<file path="src/rtl/mem_access_ctrl.sv">
// mem_access_ctrl: CPU-side request controller for a byte-addressed unified memory
// that only reads and writes full 32-bit words.
//
// Purpose:
//   Turns a cpu_req/cpu_ready handshake into word-aligned mrd/mwr strobes.
//   Byte/half loads are extracted from the read word and sign/zero extended.
//   Byte/half stores are done as read-modify-write.
//   Misaligned accesses are suppressed and flagged on cpu_misalign.
//
// Parameters:
//   LAT_CYCLES  cycles mrd is held before mem_out is captured (1..15)
//   ADR_W       address width
//
// Ports:
//   clk, rst            clock, asynchronous active-high reset
//   cpu_req/we/size     request, 1=store, 00 byte/01 half/1x word
//   cpu_unsigned        loads: 1 zero-extend, 0 sign-extend
//   cpu_adr, cpu_wdata  byte address, right-justified store data
//   cpu_ready           one-cycle completion pulse
//   cpu_rdata           load result, held until the next completed load
//   cpu_misalign        valid with cpu_ready; access was suppressed
//   inst_data_adr       word-aligned memory address
//   mem_data_in         memory write data
//   mrd, mwr            memory read / write enables (registered)
//   mem_out             memory read data
//
// Optional build macro MEM_ACCESS_STATS_EN adds stat_rd, stat_wr and
// stat_misalign 16-bit wrapping counters.

module mem_access_ctrl #(
   parameter int LAT_CYCLES = 1,
   parameter int ADR_W      = 32
) (
   input  logic             clk,
   input  logic             rst,
   input  logic             cpu_req,
   input  logic             cpu_we,
   input  logic [1:0]       cpu_size,
   input  logic             cpu_unsigned,
   input  logic [ADR_W-1:0] cpu_adr,
   input  logic [31:0]      cpu_wdata,
   output logic             cpu_ready,
   output logic [31:0]      cpu_rdata,
   output logic             cpu_misalign,
   output logic [ADR_W-1:0] inst_data_adr,
   output logic [31:0]      mem_data_in,
   output logic             mrd,
   output logic             mwr,
   input  logic [31:0]      mem_out
`ifdef MEM_ACCESS_STATS_EN
   ,
   output logic [15:0]      stat_rd,
   output logic [15:0]      stat_wr,
   output logic [15:0]      stat_misalign
`endif
);

   typedef enum logic [2:0] {
      S_IDLE,
      S_RD,
      S_WR,
      S_RMW_RD,
      S_RMW_WR,
      S_DONE
   } state_t;

   localparam logic [3:0] LAT_LAST = 4'(LAT_CYCLES - 1);

   state_t      r_state;
   logic [3:0]  r_cnt;
   logic [1:0]  r_off;
   logic [1:0]  r_size;
   logic        r_uns;
   logic [15:0] r_wdata;
`ifdef MEM_ACCESS_STATS_EN
   logic        r_we;
`endif

   logic        w_misal;
   logic [7:0]  w_byte;
   logic [15:0] w_half;
   logic [31:0] w_ext;
   logic [31:0] w_merge;

   assign w_misal = ((cpu_size == 2'b01) && cpu_adr[0]) ||
                    (cpu_size[1] && (cpu_adr[1:0] != 2'b00));

   // Lane extraction and lane merge both work on the live mem_out word
   // in the final read cycle.
   always_comb begin
      w_byte  = mem_out[{r_off, 3'b000} +: 8];
      w_half  = mem_out[{r_off[1], 4'b0000} +: 16];
      w_ext   = mem_out;
      w_merge = mem_out;
      unique case (r_size)
         2'b00: begin
            w_ext = r_uns ? {24'h0, w_byte} : {{24{w_byte[7]}}, w_byte};
            w_merge[{r_off, 3'b000} +: 8] = r_wdata[7:0];
         end
         2'b01: begin
            w_ext = r_uns ? {16'h0, w_half} : {{16{w_half[15]}}, w_half};
            w_merge[{r_off[1], 4'b0000} +: 16] = r_wdata;
         end
         default: begin
            w_ext   = mem_out;
            w_merge = mem_out;
         end
      endcase
   end

   always_ff @(posedge clk or posedge rst) begin
      if (rst) begin
         r_state       <= S_IDLE;
         r_cnt         <= 4'd0;
         r_off         <= 2'b00;
         r_size        <= 2'b00;
         r_uns         <= 1'b0;
         r_wdata       <= 16'h0;
         cpu_ready     <= 1'b0;
         cpu_rdata     <= 32'h0;
         cpu_misalign  <= 1'b0;
         inst_data_adr <= '0;
         mem_data_in   <= 32'h0;
         mrd           <= 1'b0;
         mwr           <= 1'b0;
`ifdef MEM_ACCESS_STATS_EN
         r_we          <= 1'b0;
         stat_rd       <= 16'h0;
         stat_wr       <= 16'h0;
         stat_misalign <= 16'h0;
`endif
      end else begin
         cpu_ready    <= 1'b0;
         cpu_misalign <= 1'b0;
         unique case (r_state)
            S_IDLE: begin
               if (cpu_req) begin
                  r_off         <= cpu_adr[1:0];
                  r_size        <= cpu_size;
                  r_uns         <= cpu_unsigned;
                  r_wdata       <= cpu_wdata[15:0];
                  r_cnt         <= 4'd0;
                  inst_data_adr <= {cpu_adr[ADR_W-1:2], 2'b00};
`ifdef MEM_ACCESS_STATS_EN
                  r_we          <= cpu_we;
`endif
                  if (w_misal) begin
                     r_state      <= S_DONE;
                     cpu_ready    <= 1'b1;
                     cpu_misalign <= 1'b1;
                  end else if (!cpu_we) begin
                     r_state <= S_RD;
                     mrd     <= 1'b1;
                  end else if (cpu_size[1]) begin
                     r_state     <= S_WR;
                     mwr         <= 1'b1;
                     mem_data_in <= cpu_wdata;
                  end else begin
                     r_state <= S_RMW_RD;
                     mrd     <= 1'b1;
                  end
               end
            end
            S_RD, S_RMW_RD: begin
               if (r_cnt == LAT_LAST) begin
                  mrd <= 1'b0;
                  if (r_state == S_RD) begin
                     cpu_rdata <= w_ext;
                     cpu_ready <= 1'b1;
                     r_state   <= S_DONE;
                  end else begin
                     mem_data_in <= w_merge;
                     mwr         <= 1'b1;
                     r_state     <= S_RMW_WR;
                  end
               end else begin
                  r_cnt <= r_cnt + 4'd1;
               end
            end
            S_WR, S_RMW_WR: begin
               mwr       <= 1'b0;
               cpu_ready <= 1'b1;
               r_state   <= S_DONE;
            end
            S_DONE: begin
               r_state <= S_IDLE;
`ifdef MEM_ACCESS_STATS_EN
               if (cpu_misalign)
                  stat_misalign <= stat_misalign + 16'd1;
               else if (r_we)
                  stat_wr <= stat_wr + 16'd1;
               else
                  stat_rd <= stat_rd + 16'd1;
`endif
            end
            default: begin
               r_state <= S_IDLE;
               mrd     <= 1'b0;
               mwr     <= 1'b0;
            end
         endcase
      end
   end

endmodule

</file>
<file path="config.mk">
export PLATFORM = ihp-sg13g2
export DESIGN_NAME = mem_access_ctrl
export DESIGN_NICKNAME = d
export VERILOG_FILES = /design/src/rtl/mem_access_ctrl.sv
export SDC_FILE = /design/constraint.sdc
export NUM_CORES = 1
export LEC_CHECK = 0
export BUFFER_PORTS_ARGS = -buffer_cell sg13g2_buf_4
export CORE_MARGIN = 25
export CORE_UTILIZATION = 30
export DETAILED_ROUTE_END_ITERATION = 10
export PLACE_DENSITY = 0.49
export SETUP_SLACK_MARGIN = 0.15
export SYNTH_ARGS = -nofsm -noshare
export SYNTH_HDL_FRONTEND = slang
export SYNTH_SLANG_ARGS = --single-unit
</file>
<file path="constraint.sdc">
create_clock -name clk -period 5.43 [get_ports clk]
set_input_delay 0.543 -clock clk [delete_from_list [all_inputs] [get_ports clk]]
set_output_delay 0.543 -clock clk [all_outputs]
set_load 0.03 [all_outputs]
</file>
## Yosys cells after proc, flatten, opt, wreduce, memory -nomap -nowiden

Index checks and enable logic that the tools add are counted.

| word-level totals | value |
|---|---|
| logic and storage cells | 99 |
| output and inout bits | 100 |
| input port bits | 103 |
| register bits | 126 |

| cells by class | value |
|---|---|
| eq/ne operators | 15 |
| shift-type cells | 6 |
| bitwise gates (word level) | 2 |
| multiplexer cells | 42 |
| $add $sub $neg | 3 |
| reduce and logical (&&, ||, !) cells | 18 |

Operators with widths:

| cell | count |
|---|---|
| $mux 32 | 8 |
| $pmux 32 s2 | 3 |
| $bwmux 32 | 2 |
| $shift 16x7->32 const A | 1 |
| $shift 8x7->32 const A | 1 |
| $shiftx 16x7->32 | 1 |
| $shiftx 32x6->16 | 1 |
| $shiftx 32x6->8 | 1 |
| $shiftx 8x7->32 | 1 |
| $mux 1 | 18 |
| $ne 2x2->1 const B | 7 |
| $neg 5->7 | 2 |
| $reduce_and 7->1 | 2 |
| $mux 3 | 3 |
| $pmux 1 s3 | 3 |
| $pmux 3 s3 | 1 |
| $mux 4 | 2 |
| $pmux 4 s2 | 1 |
| $eq 3x2->1 const B | 2 |
| $eq 3x3->1 const B | 2 |
| $reduce_and 3->1 | 2 |
| $reduce_and 5->1 | 1 |
| $add 4x1->4 const B | 1 |
| $eq 2x1->1 const B | 2 |
| 13 further kinds | 18 |

## Depth between registers and ports, before layout

| logic depth | value |
|---|---|
| depth in word-level cells | 7 |
| mapped depth | 8 |
| mapped depth without buffers | 4 |

## Worst setup path before layout

No wires, ideal clock.

| timing | value |
|---|---|
| path kind | input-to-reg |
| from | in cpu_adr[0] |
| to | reg mem_data_in[0] |
| library setup time | 0.117 ns |
| required time | 5.313 ns |
| data arrival time | 1.236 ns |
| path slack | 4.078 ns |
| cell stages on the path | 6 |
| cell sequence | nor2_1 nand4_1 buf_2 buf_2 a22oi_1 a21o_1 |

| on the way | value |
|---|---|
| longest elaborated chain between the ends | 5 |
| elaborated cells on any way between the ends | 6 |
| classes of those cells | eq/ne: 1; reduce/logical: 5 |

Ends and longest elaborated chain:

| item | RTL line | RTL |
|---|---|---|
| start: declaration | 40 | `input logic [ADR_W-1:0] cpu_adr,` |
| $reduce_bool 2->1 | 86 | `(cpu_size[1] && (cpu_adr[1:0] != 2'b00));` |
| $logic_and 1x1->1 | 86 |  |
| $logic_or 1x1->1 (*) | 85 | `assign w_misal = ((cpu_size == 2'b01) && cpu_adr[0]) \|\|` |
| $ne 2x2->1 (no source line) (*) | -- |  |
| $reduce_and 7->1 (no source line) (*) | -- |  |
| end signal: assignment | 157 | `mem_data_in <= cpu_wdata;` |
| end signal: assignment | 172 | `mem_data_in <= w_merge;` |
| end: declaration | 46 | `output logic [31:0] mem_data_in,` |

Mark *: on every way between the ends. The rest lies on a longest branch, timed or not.
A chain may end at the register's enable or synchronous reset.

## Final worst setup path

| timing | value |
|---|---|
| from | reg r_cnt[1] |
| to | reg mem_data_in[21] |

| on the way | value |
|---|---|
| longest elaborated chain between the ends | 3 |

Ends and longest elaborated chain:

| item | RTL line | RTL |
|---|---|---|
| start: declaration | 70 | `logic [3:0] r_cnt;` |
| start signal: assignment | 177 | `r_cnt <= r_cnt + 4'd1;` |
| $logic_not 4->1 | 165 | `if (r_cnt == LAT_LAST) begin` |
| $ne 2x2->1 (no source line) | -- |  |
| $reduce_and 7->1 (no source line) | -- |  |

No other way between the ends.

==> flow_summary.json <==
{
  "status": "complete, but fails checks",
  "violations": "fanout limit",
  "rsz0062_at_grt": "no",
  "syn_area_um2": 12310,
  "drt_iter0_markers": 288,
  "grt_pass1_vias": 6844,
  "dieWidth_um": 252.6,
  "firstDrtPassIters": 4,
  "cp-start-kind": "register",
  "port_buffers": 200,
  "arrival_ns": 2.30,
  "hold_viol_final": 0,
  "finalCritPeriodShare_pct": 37.71,
  "synthFlopType": "dfrbpq_1",
  "antenna_found_initial": 0,
  "seq_area_frac_synth_pct": 50.14,
  "cts_resized": 0,
  "tap_cells": 0,
  "clockBufferDepth": 3,
  "vias": 6239,
  "min_period_ns": 2.048,
  "critPathCaptureType": "register",
  "synthTopCellsByCount": "dfrbpq_1 (126), o21ai_1 (87), nand3_1 (77), buf_1 (49), a22oi_1 (47)",
  "fp.dieArea_um2": 63800,
  "r2r.worst_path.cells": 8,
  "track_usage_pct": 7.314,
  "post-cts-setup-buffers": 0,
  "top_level_ports": 203,
  "layout_setup_ws_ns": 3.383,
  "cap_violations": 0,
  "antennaDiodeCount": 0,
  "cp.required_ns": 5.69,
  "cp_common_cell": "buf_1",
  "start_util_pct": 30.41,
  "p_per_area_nw_per_um2": 304.9,
  "syn_inst": 735,
  "slew_violations": 0,
  "finalSetupTns_ns": 0,
  "clk_latency_ns": 0.37,
  "yosysMostFrequentCell": "dfrbpq_1",
  "cts_tree": "done",
  "fanout_violations": 1,
  "avgSynthCellArea_um2": 16.75,
  "hp-start": "cpu_rdata[0]$_DFFE_PP0P_",
  "slowest_stage": "nand3_1",
  "max_slew.worst_pin.slew_ns": 0.6090,
  "critPathBufInv": 4,
  "clock-root-buffer": "buf_8",
  "synth_top_cell_by_area": "dfrbpq_1",
  "htree_levels": 5,
  "grt_max_degree": 17,
  "cts.sinks": 126,
  "p_leak_nw": 1602,
  "hpwlAfterDp_um": 29460,
  "fmax_mhz": 488.4,
  "wl_um": 35880,
  "r2r_start": "r_cnt[1]$_DFFE_PP0P_",
  "numCtsBuffers": 49,
  "worstHoldPathCells": 2,
  "critPathMaxFanout": 8,
  "syn_to_final_growth_pct": 36.10,
  "final_layout_size_suffix_gt1_share_pct": 25.17,
  "antenna_left": 0,
  "post-route-drc-count": 0,
  "pre_cts_ws_ns": 3.342,
  "yosys_warnings": 1,
  "synth.area.top_cells": "dfrbpq_1 (50%), mux2_1 (6.8%), o21ai_1 (6.4%)",
  "ys_seq_elements": 126,
  "r2r_end": "mem_data_in[21]$_DFFE_PP0P_",
  "synth_top_area_share_pct": 50.14,
  "min_path_type": "reg -> reg",
  "overflow": 0,
  "relSlewSlack_pct": 75.71,
  "path_clk_slew_ns": 0.03,
  "avgViaCountPerCell": 6.208,
  "holdPathEnd": "cpu_rdata[0]$_DFFE_PP0P_",
  "final_nets": 1108,
  "reg2reg_slack_ns": 3.38,
  "routedWlPerCell_um": 35.70,
  "worstPathCellList": "nor4_2 > nand3_1 > buf_1 > buf_1 > buf_1 > buf_1 > a22oi_1 > a21o_1",
  "ys_types": 31,
  "holdBufCountCts": 0,
  "skew_ns": 0.01058,
  "gp_congestion": 0.5399,
  "ir_drop_mv": 5.245,
  "finalSetupViolCount": 0,
  "critical_path_class": "reg -> reg",
  "grt_first_pass_wirelength_um": 52500,
  "cp_top_family": "simple AND/OR/NAND/NOR gates",
  "design.core.area_um2": 40480,
  "die_y_um": 252.6,
  "crit_path_max_incr_delay_ns": 0.41,
  "rows": 53
}
[stage by stage]
step	instance area, µm²	power, mW	util [%]	hold WS [ns]	std cells
after global placement	15240	3.921	37.65	0.2858	954
after CTS	16760	5.158	41.39	0.2998	1005
after global routing	16760	5.390	41.39	0.3151	1005
final	16760	5.110	41.39	0.2928	1005
after detailed placement	15240	3.914	37.65	0.2898	954
after floorplan	12320	3.145	-	0.2825	736
[report_power, final]
| group | switching, mW | internal [mW] | total [mW] |
|---|---|---|---|
| Sequential | 0.211 | 1.85 | 2.06 |
| Clock | 0.356 | 0.873 | 1.23 |
| Combinational | 1.04 | 0.778 | 1.82 |
[registers in the layout, indices dropped and copies added, names as in the netlist]
signal         cells
cpu_misalign       1
cpu_rdata         32
cpu_ready          1
inst_data_adr     30
mem_data_in       32
mrd                1
mwr                1
r_cnt              4
r_off              2
r_size             2
r_state            3
r_uns              1
r_wdata           16
[layout make-up]
| class | instances | area, µm² |
|---|---|---|
| Timing Repair Buffer | 292 | 3571 |
| Inverter | 46 | 250.4 |
| Multi-Input combinational cell | 488 | 5235 |
| Clock inverter | 2 | 10.89 |
| Tie cell | 2 | 14.52 |
| Sequential cell | 126 | 6173 |
| Fill cell | 2541 | 23730 |
| Clock buffer | 49 | 1504 |
[layout by cell type, fill, tap and decap left out, types with 16 or more instances in the layout]
cell type,Yosys,routed
buf_16,0,16
o21ai_1,87,87
nand2_1,43,43
a21o_1,30,30
inv_1,46,48
mux2_1,46,46
and3_1,17,17
nand3b_1,19,19
nor2_1,16,16
a22oi_1,47,47
a221oi_1,22,22
nand2b_1,30,30
buf_1,49,92
buf_4,4,200
nand3_1,77,77
buf_8,3,33
dfrbpq_1,126,126
[per-layer routing]
layer / vias up / share of wire, % / wire, µm / track usage (%)
Metal5: - / 0.039 / 14 / 0
Metal3: 92 / 49 / 17620 / 12.95
Metal2: 2897 / 49 / 17700 / 16.63
Metal1: 3244 / - / - / -
Metal4: 6 / 1.5 / 540 / 0
[worst register-to-register path: cells and delay by family (launching register included)]
kind,cells,stage delay (ns)
DFF,1,0.23
AOI/OAI and AO/OA,2,0.23
and+or+nand+nor,2,0.78
buffers and inverters,4,0.69
[logic make-up after synthesis]
logic type	count (synthesis)	synth area share, %
other cells	1	0.05895
flops	126	50.14
simple gates	242	18.41
mux	46	6.780
compound gates	200	17.32
buf+inv	120	7.295
[worst max path at each step]
stage                                    start                     endpoint  cells after the start
after detailed placement            cpu_adr[0]  mem_data_in[21]$_DFFE_PP0P_                      8
final                     r_cnt[1]$_DFFE_PP0P_  mem_data_in[21]$_DFFE_PP0P_                      8
after CTS                 r_cnt[1]$_DFFE_PP0P_  mem_data_in[21]$_DFFE_PP0P_                      8
after floorplan                            rst       cpu_misalign$_DFF_PP0_                      1
after global placement              cpu_adr[0]  mem_data_in[18]$_DFFE_PP0P_                      8
after global routing      r_cnt[1]$_DFFE_PP0P_  mem_data_in[21]$_DFFE_PP0P_                      8
Note: power is estimated with default switching activity, not from simulation.
